--- src/rtl/icache_pkg.sv ---
// Shared types for the instruction cache: address view, frame layout and FSM states.
package icache_pkg;

  localparam int unsigned SETS  = 16;
  localparam int unsigned IDX   = $clog2(SETS);
  localparam int unsigned TAG_W = 30 - IDX;
  localparam int unsigned CNT_W = 16;

  typedef struct packed {
    logic [TAG_W-1:0] tag;
    logic [IDX-1:0]   idx;
    logic [1:0]       bytoff;
  } icachef_t;

  typedef struct packed {
    logic             valid;
    logic [TAG_W-1:0] tag;
    logic [31:0]      data;
  } icache_frame_t;

  typedef enum logic {
    IDLE  = 1'b0,
    FETCH = 1'b1
  } icache_state_t;

endpackage

--- src/rtl/icache.sv ---
// Direct-mapped, one-word-block instruction cache with miss-fill FSM,
// full flush and a saturating miss counter.
module icache
  import icache_pkg::*;
#(
  parameter logic [CNT_W-1:0] MISS_MAX = 16'hFFFF
) (
  input  logic             CLK,
  input  logic             nRST,
  input  logic             imemREN,
  input  logic [31:0]      imemaddr,
  output logic             ihit,
  output logic [31:0]      imemload,
  input  logic             flush,
  output logic             iREN,
  output logic [31:0]      iaddr,
  input  logic             iwait,
  input  logic [31:0]      iload,
  output logic [CNT_W-1:0] miss_count
);

  icache_frame_t frames [SETS];
  icache_state_t state, state_n;
  icachef_t      maddr, maddr_n;
  logic [CNT_W-1:0] cnt_n;
  icachef_t      addr;
  icache_frame_t frame;
  logic          hit;
  logic          fill_we;
  logic          unused_bits;

  // Lookup: byte offset is ignored, tag compare is full width.
  always_comb begin
    addr        = icachef_t'(imemaddr);
    frame       = frames[addr.idx];
    hit         = imemREN && (state == IDLE) && frame.valid &&
                  (frame.tag == addr.tag) && !flush;
    ihit        = hit;
    imemload    = hit ? frame.data : 32'h0;
    unused_bits = ^addr.bytoff;
  end

  always_comb begin
    state_n = state;
    maddr_n = maddr;
    cnt_n   = miss_count;
    fill_we = 1'b0;
    iREN    = 1'b0;
    iaddr   = 32'h0;
    case (state)
      IDLE: begin
        if (imemREN && !hit && !flush) begin
          maddr_n = '{tag: addr.tag, idx: addr.idx, bytoff: 2'b00};
          state_n = FETCH;
          if (miss_count != MISS_MAX) cnt_n = miss_count + CNT_W'(1);
        end
      end
      FETCH: begin
        iREN  = 1'b1;
        iaddr = 32'(maddr);
        // Flush aborts the fill outright, even if data arrives this cycle.
        if (flush) begin
          state_n = IDLE;
        end else if (!iwait) begin
          fill_we = 1'b1;
          state_n = IDLE;
        end
      end
      default: state_n = IDLE;
    endcase
  end

  always_ff @(posedge CLK or negedge nRST) begin
    if (!nRST) begin
      state      <= IDLE;
      maddr      <= '0;
      miss_count <= '0;
      for (int i = 0; i < int'(SETS); i++) frames[i] <= '0;
    end else begin
      state      <= state_n;
      maddr      <= maddr_n;
      miss_count <= cnt_n;
      if (flush) begin
        for (int i = 0; i < int'(SETS); i++) frames[i].valid <= 1'b0;
      end else if (fill_we) begin
        frames[maddr.idx] <= '{valid: 1'b1, tag: maddr.tag, data: iload};
      end
    end
  end

endmodule

--- config.mk ---
export PLATFORM = asap7
export DESIGN_NAME = icache
export DESIGN_NICKNAME = d
export VERILOG_FILES = /design/src/rtl/icache_pkg.sv /design/src/rtl/icache.sv
export SDC_FILE = /design/constraint.sdc
export NUM_CORES = 1
export LEC_CHECK = 0
export ABC_AREA = 0
export BUFFER_PORTS_ARGS = -buffer_cell BUFx2_ASAP7_75t_R
export CELL_PAD_IN_SITES_DETAIL_PLACEMENT = 1
export CELL_PAD_IN_SITES_GLOBAL_PLACEMENT = 1
export CORE_ASPECT_RATIO = 1.4
export CORE_UTILIZATION = 48
export CORNER = TC
export DETAILED_ROUTE_END_ITERATION = 7
export GPL_ROUTABILITY_DRIVEN = 0
export MAX_ROUTING_LAYER = M5
export PLACE_DENSITY_LB_ADDON = 0.1
export SYNTH_ARGS = -nofsm -noshare
export SYNTH_HDL_FRONTEND = slang
export SYNTH_SLANG_ARGS = --single-unit
--- constraint.sdc ---
# times in ps, capacitances in fF
create_clock -name CLK -period 535 [get_ports CLK]
set_clock_uncertainty 20 [all_clocks]
set_input_delay 53.5 -clock CLK [delete_from_list [all_inputs] [get_ports CLK]]
set_output_delay 53.5 -clock CLK [all_outputs]
set_load 5 [all_outputs]
==> flow_summary_export.csv, run 1 <==
group,metric,value,unit
setup_path,crit_required,462,ps
synth,ys_seq_area_share,48.7,%
clocking,cts-root-buf,"BUFx16f",
setup_path,critPathArrivalTime,533,ps
floorplan,pin_count,151,
power_and_ir_drop,p_per_area,7370,mW/mm²
synth,syn-cell-area,772,µm²
timing,hold_violations,0,
global_route,use_m2,35.4,%
final_layout,final-seq-area,376,µm²
global_route,grt_pass1_wl,33.2,mm
global_route,grt_start_max_net_pins,109,
synth,synth_ff_type,"DFFASRHQNx1",
global_route,grt_use_m4,2.04,%
detailed_routing,routedWlPerCell,3.30,µm
synth,ys_ff_latch,991,
timing,rsz0062_at_grt,"yes",
detailed_routing,drt_first_iter_violations,1360,
run_status,status,"complete, but fails checks",
synth,async_flop_share,100,%
global_route,grt_busiest_layer,"M2",
run,maxCapViolations,0,
final_layout,drive_gt1_share,27.5,%
floorplan,die_height,49.5,µm
timing,finalCritPeriodShare,113,%
setup_path,r2r_slack,3,ps
placement,dpl.hpwl,13.8,mm
detailed_routing,vias,57967,
timing,worst_slew_pin_slew,364,ps
final_layout,finalInstanceArea,877,µm²
detailed_routing,drc,0,
placement,dpl-instance-area,831,µm²
setup_path,r2r-start,"frames[271]$_DFFE_PN0P_",
setup_path,cp-start-kind,"register",
floorplan,fp-row-count,175,
placement,io_buffers,146,
global_route,grtUsageTotal,20.1,%
timing,setup_viol,35,
setup_path,path_max_fanout,16,
timing,drv_slew,43,
final_layout,final_core_util,54.8,%
floorplan,die-area,0.00178,mm²
setup_path,startpoint,"frames[45]$_DFFE_PN0P_",
floorplan,die_w,35.9,µm
synth,synthCells,5400,
setup_path,reg2reg_to,"maddr[8]$_DFFE_PN0P_",
clocking,cts_buffers,51,
timing,max_freq,1650,MHz
power_and_ir_drop,max-vdd-ir-drop,3.34,mV
setup_path,end_kind,"output port",
detailed_routing,postRouteAntennaNets,0,
hold_path,hold_path.class,"in -> async",
detailed_routing,via_per_inst,8.24,
power_and_ir_drop,finalPower,6.47,mW
clocking,clock_latency,97,ps
clocking,clkSinkCount,991,
setup_path,criticalPathCategory,"reg -> out",
final_layout,layout.nets,6625,
timing,finalCriticalPeriod,607,ps
final_layout,num-fill-cells,11018,
power_and_ir_drop,p_leak,694,nW
final_layout,mostFrequentLayoutCells,"991 x DFFASRHQNx1, 991 x TIEHIx1, 734 x AO21x1, 480 x NAND2x1, 476 x AND2x2",
clocking,clkTransAtPathRegs,18,ps
floorplan,fp.coreArea,0.00160,mm²
detailed_routing,detail_route.wirelength,23.2,mm
global_route,overflow,0,
timing,relSlewSlack,-13.7,%
timing,fin_ws,-71.8,ps
final_layout,multiInputGateArea,341,µm²
clocking,cts_buffer_depth,3,
setup_path,reg2reg_depth,14,
global_route,use_m3,34.9,%
floorplan,start_util,48.3,%
final_layout,syn_to_final_growth,13.6,%
synth,yosysWarnings,1,
detailed_routing,firstDrtPassIters,4,
global_route,grt_pass1_vias,51567,
clocking,cts_tree,"done",
synth,synth.avg_cell_area,0.143,µm²
synth,synthDistinctLibCells,42,
clocking,h-tree-depth,2,
final_layout,antennaDiodeCount,0,
run_status,violations,"max-slew violations, negative setup slack",
[what timing repair did]
action / 4_1_cts / 5_1_grt
hold buffers: 192 / 0
setup buffers: 3 / 7
endpoints found under the setup margin: 33 / 39
pin swaps: 1 / 3
endpoints found under the hold margin: 604 / 0
gates cloned: 0 / 1
[final cells by class]
class,instances,area share [%]
clock buffer,80,3.07
multi-input combinational,3510,38.9
clock inverter,12,0.111
sequential,991,42.8
tie,993,4.95
timing repair buffer,626,6.80
inverter,383,1.93
tap,438,1.46
[routing by layer]
layer | up-vias | wire (µm)
M1 | 19386 | -
M5 | 0 | 500
M4 | 308 | 2240
M3 | 3705 | 12500
M2 | 34568 | 7960
M6 | 0 | 0
M7 | - | 0
[synth_stat cells, drive strengths merged (12+ instances only)]
cell type    n  area [µm²]
AND2       476        41.6
AND3       267        23.4
AO21       734        64.2
AO22        12        1.57
AO33        12        1.75
AOI21      358        41.8
AOI22       29        4.23
BUF        514        38.6
DFFASRHQN  991         376
INV        383        16.8
NAND2      481        42.1
NOR2       346        30.3
OA21       202        20.6
OA211      347        40.5
OAI21       21        2.45
OR2         18        1.57
OR3         87        7.61
OR4         20        2.04
XNOR2       23        3.78
[logic make-up after synthesis]
group                     after synthesis  synth area share (%)
and+or+nand+nor                      1727                  19.8
xor gates and xnor gates               23                 0.489
other                                   2                0.0113
buffers and inverters                 897                  7.17
AOI/OAI and AO/OA                    1760                  23.9
DFF                                   991                  48.7
[worst max path at each step]
stage | slack [ps] | cells after the start | to
6_report | -72 | 12 | imemload[5]
5_1_grt | -86 | 12 | imemload[5]
4_1_cts | -80 | 12 | imemload[5]
3_5_place_dp | -55 | 14 | maddr[15]$_DFFE_PN0P_
3_3_place_gp | -50 | 14 | maddr[15]$_DFFE_PN0P_
2_1_floorplan | 2 | 14 | imemload[22]
[power by group]
group | switching [mW] | internal (mW)
Sequential | 0.370 | 2.58
Combinational | 0.790 | 0.811
Clock | 0.791 | 1.12
[registers in the layout (all words and copies together) (netlist names)]
signal      flops
maddr          30
miss_count     16
frames        944
state           1
[per-stage QoR]
step / setup WS (ps) / setup TNS, ps / hold WS [ps] / std cells
5_1_grt: -85.9 / -2527 / 8.55 / 7033
3_3_place_gp: -49.8 / -3035 / 36.7 / 6737
4_1_cts: -80.3 / -2429 / 0.155 / 7024
6_report: -71.8 / -2103 / 14.1 / 7033
3_5_place_dp: -54.8 / -3228 / 37.3 / 6737
2_1_floorplan: 2.16 / 0 / 12.3 / 6391
[worst max-delay path: stages, from the launching register on]
cell and delay (ps):
DFFASRHQNx1 67, NAND2x1 13, OA211x2 38, OA33x2 47, AND3x2 28, AO21x1 26, AO211x2 23, OR4x1 35
NOR2x1 16, AND5x2 45, BUFx12f 26, OA21x2 32, BUFx6f 19
Note: power is estimated with default switching activity, not from simulation.
==> inputs of run 2 (changes only) <==
--- a/config.mk
+++ b/config.mk
@@ -12,6 +12,7 @@
 export CORE_ASPECT_RATIO = 1.4
 export CORE_UTILIZATION = 48
 export CORNER = TC
+export CTS_BUF_LIST = BUFx4_ASAP7_75t_R BUFx8_ASAP7_75t_R BUFx16f_ASAP7_75t_R
 export DETAILED_ROUTE_END_ITERATION = 7
 export GPL_ROUTABILITY_DRIVEN = 0
 export MAX_ROUTING_LAYER = M5
==> run 2 against run 1 <==
The run still ends with max-slew violations, negative setup slack unresolved. Clock power fell by 17%. Non-clock buffer count rose by 2. Sequential share of layout area rose by 0.32 points.
==> flow_summary_export.csv, run 2 (same netlist as run 1, synthesis figures left out) <==
group,metric,value,unit
run_status,violations,"max-slew violations, negative setup slack",
final_layout,antennaDiodeCount,0,
final_layout,layout.nets,6627,
clocking,clock_latency,95,ps
setup_path,r2r_slack,2,ps
setup_path,crit_path_max_incr_delay,61,ps
setup_path,critPathArrivalTime,535,ps
final_layout,syn_to_final_growth,12.8,%
timing,setup_viol,34,
timing,relSlewSlack,-1.06,%
placement,dpl.hpwl,13.8,mm
global_route,grtUsageTotal,20.0,%
run,maxCapViolations,0,
detailed_routing,via_per_inst,8.28,
final_layout,mostFrequentLayoutCells,"991 x DFFASRHQNx1, 991 x TIEHIx1, 734 x AO21x1, 480 x NAND2x1, 476 x AND2x2",
detailed_routing,dr.max_layer_used,"M5",
global_route,grt_pass1_wl,33.1,mm
clocking,cts_buffers,51,
clocking,cts_buffer_depth,3,
timing,setup_tns,-2294,ps
detailed_routing,firstDrtPassIters,6,
final_layout,largest_reg_flops,944,
timing,finalCriticalPeriod,608,ps
global_route,grt_start_max_net_pins,109,
setup_path,crit_required,462,ps
final_layout,final_core_util,54.4,%
power_and_ir_drop,finalPower,6.13,mW
setup_path,criticalPathCategory,"in -> out",
run_status,status,"complete, but fails checks",
detailed_routing,vias,58228,
final_layout,num-fill-cells,11059,
clocking,clkSinkCount,991,
global_route,grt_pass1_vias,51471,
floorplan,die_w,35.9,µm
timing,fin_ws,-73.5,ps
detailed_routing,m4_length,2.29,mm
power_and_ir_drop,p_leak,683,nW
floorplan,pin_count,151,
placement,dp_slack,-54.8,ps
setup_path,path_max_fanout,39,
detailed_routing,wl_m2,7.91,mm
timing,rsz0062_at_grt,"yes",
timing,max_freq,1640,MHz
global_route,overflow,0,
floorplan,fp.coreArea,0.00160,mm²
floorplan,start_util,48.3,%
timing,finalCritPeriodShare,114,%
timing,drv_slew,9,
final_layout,drive_gt1_share,27.6,%
floorplan,fp-row-count,175,
setup_path,end_kind,"output port",
clocking,clkTransAtPathRegs,17,ps
detailed_routing,drc,0,
power_and_ir_drop,p_per_area,7040,mW/mm²
clocking,cts_tree,"done",
setup_path,cp-start-kind,"primary input",
hold_path,hold_path.class,"in -> reg",
floorplan,die-area,0.00178,mm²
power_and_ir_drop,max-vdd-ir-drop,3.31,mV
detailed_routing,postRouteAntennaNets,0,
final_layout,top_regs,"frames (944), maddr (30), miss_count (16)",
setup_path,cpMaxStageDelayCell,"AND5x2",
timing,hold_violations,0,
detailed_routing,detail_route.wirelength,23.2,mm
detailed_routing,wl_m3,12.5,mm
final_layout,largest-register,"frames",
detailed_routing,routedWlPerCell,3.29,µm
setup_path,cp_num_buf_inv,5,
setup_path,critPathTopFamily,"simple AND/OR/NAND/NOR gates",
setup_path,path_cells,"BUFx8 > BUFx24 > BUFx3 > NAND2x1 > OA211x2 > OA33x2 > NAND2x1 > NOR2x1 > OR5x1 > NOR3x1 > AND5x2 > BUFx12f > OA21x2 > BUFx6f",
placement,io_buffers,146,
setup_path,cp_common_cell,"NAND2x1",
clocking,cts-root-buf,"BUFx16f",
detailed_routing,drt_first_iter_violations,1545,
clocking,h-tree-depth,2,
floorplan,die_height,49.5,µm
timing,worst_slew_pin_slew,323,ps
## run 2: worst paths after layout
| check | start | endpoint | cells past startpoint |
|---|---|---|---|
| setup / recovery | imemaddr[2] | imemload[3] | 14 |
| hold reg to reg | frames[874]$_DFFE_PN0P_ | frames[874]$_DFFE_PN0P_ | 1 |
| setup reg to reg | frames[389]$_DFFE_PN0P_ | maddr[8]$_DFFE_PN0P_ | 14 |
| max in group asynchronous | nRST | frames[468]$_DFFE_PN0P_ | 4 |
| hold / removal | imemaddr[12] | maddr[12]$_DFFE_PN0P_ | 5 |
| min in group asynchronous | nRST | frames[717]$_DFFE_PN0P_ | 4 |
## run 2: where the power goes
| group | total [mW] | internal, mW | switching, mW |
|---|---|---|---|
| Sequential | 2.95 | 2.58 | 0.370 |
| Clock | 1.58 | 0.791 | 0.787 |
| Combinational | 1.60 | 0.813 | 0.790 |
## run 2: worst register-to-register path: stages (launching register included)
cell and delay (ps):
DFFASRHQNx1 64, NAND2x1 12, OA211x2 39, OA211x2 33
OR4x1 53, AO211x2 32, OR5x1 49, OR4x1 46
OA31x2 34, BUFx3 24, BUFx6f 21, BUFx3 34
NOR2x1 12, AO21x1 20, BUFx2 18
## run 2: area by class of cell
class | instances | area [µm²] | share of cell area, %
clock buffer | 72 | 19.8 | 2.28
tie | 993 | 43.4 | 4.99
tap | 438 | 12.8 | 1.47
timing repair buffer | 628 | 59.9 | 6.87
inverter | 383 | 16.9 | 1.94
sequential | 991 | 376 | 43.1
clock inverter | 19 | 1.30 | 0.149
multi-input combinational | 3510 | 341 | 39.2
## run 2: through the flow
step                      hold slack, ps  cell area [µm²]  cells
after floorplan                     12.3              815   6391
after global placement              36.7              831   6737
after detailed placement            37.3              831   6737
after CTS                          0.486              868   7017
after global routing                6.82              871   7034
final                               14.8              871   7034
## run 2: repair_timing
item,in CTS,in global routing
setup buffers,3,14
hold buffers,186,0
pin swaps,1,16
hold endpoints to repair,590,0
cloned,0,2
setup endpoints to repair,33,40
## run 2: metal layers
metal | up-vias | GRT usage (%)
M1 | 19387 | -
M2 | 34699 | 35.2
M3 | 3874 | 34.8
M4 | 268 | 2.05
M5 | 0 | 2.31
M6 | 0 | -
M7 | - | -
==> inputs of run 3 (changes only) <==
--- a/config.mk
+++ b/config.mk
@@ -6,10 +6,10 @@
 export NUM_CORES = 1
 export LEC_CHECK = 0
 export ABC_AREA = 0
-export BUFFER_PORTS_ARGS = -buffer_cell BUFx2_ASAP7_75t_R
+export BUFFER_PORTS_ARGS = -buffer_cell BUFx4_ASAP7_75t_R
 export CELL_PAD_IN_SITES_DETAIL_PLACEMENT = 1
 export CELL_PAD_IN_SITES_GLOBAL_PLACEMENT = 1
-export CORE_ASPECT_RATIO = 1.4
+export CORE_ASPECT_RATIO = 0.7
 export CORE_UTILIZATION = 48
 export CORNER = TC
 export CTS_BUF_LIST = BUFx4_ASAP7_75t_R BUFx8_ASAP7_75t_R BUFx16f_ASAP7_75t_R
==> run 3 against run 2 <==
Die area about the same. Global-route usage is 0.46 points lower. Largest power group unchanged. The run ends with negative setup slack unresolved. Maximum frequency is 0.69% lower. Critical path type is now reg -> out. Critical path depth shrank 1.
==> flow_summary_export.csv, run 3 (same netlist as run 1, synthesis figures left out) <==
group,metric,value,unit
placement,dp_slack,-49.0,ps
floorplan,die_height,35.6,µm
clocking,cts_buffer_depth,3,
detailed_routing,m4_length,3.03,mm
timing,hold_violations,0,
detailed_routing,wl_m3,10.4,mm
timing,finalCriticalPeriod,613,ps
detailed_routing,detail_route.wirelength,22.7,mm
clocking,clkSinkCount,991,
final_layout,top_regs,"frames (944), maddr (30), miss_count (16)",
setup_path,r2r-start,"frames[336]$_DFFE_PN0P_",
clocking,h-tree-depth,2,
run_status,violations,"negative setup slack",
hold_path,min-delay-start,"imemaddr[31]",
power_and_ir_drop,finalPower,6.18,mW
timing,rsz0062_at_grt,"yes",
final_layout,num-fill-cells,10876,
final_layout,largest-register,"frames",
power_and_ir_drop,p_per_area,7110,mW/mm²
final_layout,mostFrequentLayoutCells,"991 x DFFASRHQNx1, 991 x TIEHIx1, 734 x AO21x1, 480 x NAND2x1, 476 x AND2x2",
placement,io_buffers,146,
clocking,cts_tree,"done",
setup_path,end_kind,"output port",
global_route,overflow,0,
detailed_routing,wl_m2,8.85,mm
power_and_ir_drop,p_leak,688,nW
floorplan,die-area,0.00178,mm²
detailed_routing,drc,0,
global_route,grt_start_max_net_pins,123,
timing,fin_ws,-77.7,ps
detailed_routing,postRouteAntennaNets,0,
detailed_routing,via_per_inst,8.46,
timing,worst_slew_pin_slew,270,ps
clocking,clkTransAtPathRegs,20,ps
run_status,status,"complete, but fails checks",
final_layout,layout.nets,6614,
setup_path,startpoint,"frames[517]$_DFFE_PN0P_",
final_layout,antennaDiodeCount,0,
floorplan,start_util,48.5,%
detailed_routing,vias,58325,
timing,finalCritPeriodShare,115,%
detailed_routing,drt_first_iter_violations,1662,
final_layout,largest_reg_flops,944,
setup_path,crit_required,462,ps
floorplan,pin_count,151,
global_route,grtUsageTotal,19.5,%
floorplan,fp.coreArea,0.00159,mm²
power_and_ir_drop,max-vdd-ir-drop,4.25,mV
clocking,cts-root-buf,"BUFx16f",
run,maxCapViolations,0,
timing,setup_viol,33,
detailed_routing,firstDrtPassIters,4,
setup_path,critPathArrivalTime,539,ps
timing,drv_slew,0,
timing,max_freq,1630,MHz
global_route,grt_pass1_vias,50720,
detailed_routing,routedWlPerCell,3.29,µm
floorplan,fp-row-count,123,
hold_path,hold_path.class,"in -> reg",
setup_path,path_max_fanout,5,
timing,relSlewSlack,15.6,%
global_route,grt_pass1_wl,32.8,mm
setup_path,cp-start-kind,"register",
final_layout,syn_to_final_growth,12.6,%
clocking,cts_buffers,52,
floorplan,die_w,49.9,µm
placement,dpl.hpwl,13.6,mm
clocking,clock_latency,95,ps
final_layout,drive_gt1_share,27.4,%
setup_path,criticalPathCategory,"reg -> out",
==> run 3: where the power goes <==
part	switching, mW	internal, mW
Combinational	0.782	0.822
Clock	0.820	0.800
Sequential	0.373	2.58
Total	1.98	4.20
==> run 3: path summary, 6_finish.rpt <==
kind                                                 to  slack, ps  cells after the start
worst max-delay path                       imemload[28]        -78                     13
worst min-delay path              maddr[31]$_DFFE_PN0P_         13                      4
worst max register to register    maddr[26]$_DFFE_PN0P_         10                     13
worst min register to register  frames[647]$_DFFE_PN0P_         37                      1
max in group asynchronous       frames[185]$_DFFE_PN0P_        343                      5
min in group asynchronous       frames[452]$_DFFE_PN0P_         25                      5
==> run 3: what timing repair did <==
action | CTS | global route
hold buffers | 178 | 0
gates cloned | 2 | 0
hold endpoints to repair | 606 | 0
setup buffers | 13 | 6
pin swaps | 12 | 6
setup endpoints to repair | 33 | 35
==> run 3: cell type report <==
cell class                      count  area, µm²  share of cell area [%]
Clock buffer                       70       19.7                    2.26
Clock inverter                     26       2.67                   0.307
Inverter                          383       16.9                    1.94
Multi-Input combinational cell   3510        341                    39.2
Sequential cell                   991        376                    43.2
Tap cell                          308       8.98                    1.03
Tie cell                          993       43.4                    5.00
Timing Repair Buffer              614       61.1                    7.03
==> run 3: worst max-delay path, stage by stage (launching register included) <==
cell         delay [ps]
DFFASRHQNx1          66
NAND2x1              11
OA211x2              35
OA33x2               47
AND3x4               34
AO21x1               26
AO211x2              23
OR4x1                39
NOR2x1               14
AND5x2               44
BUFx6f               28
BUFx12f              18
OA21x2               27
BUFx6f               19
==> run 3: stage by stage <==
stage	setup TNS (ps)	cell area (µm²)	util, %	hold WS [ps]	std cells
2_1_floorplan	0	815	-	12.3	6391
3_3_place_gp	-3036	830	52.2	36.8	6600
3_5_place_dp	-3261	830	52.2	37.6	6600
4_1_cts	-2367	869	54.6	0.0701	6889
5_1_grt	-2555	869	54.7	6.42	6895
6_report	-2295	869	54.7	13.0	6895
==> run 3: per-layer routing <==
metal / vias up / global-route usage, % / share of wire (%)
M3: 4331 / 28.7 / 46
M4: 264 / 3.06 / 13
M5: 0 / 1.73 / 1.7
M7: - / - / 0
M1: 19367 / - / -
M6: 0 / - / 0
M2: 34363 / 40.5 / 39
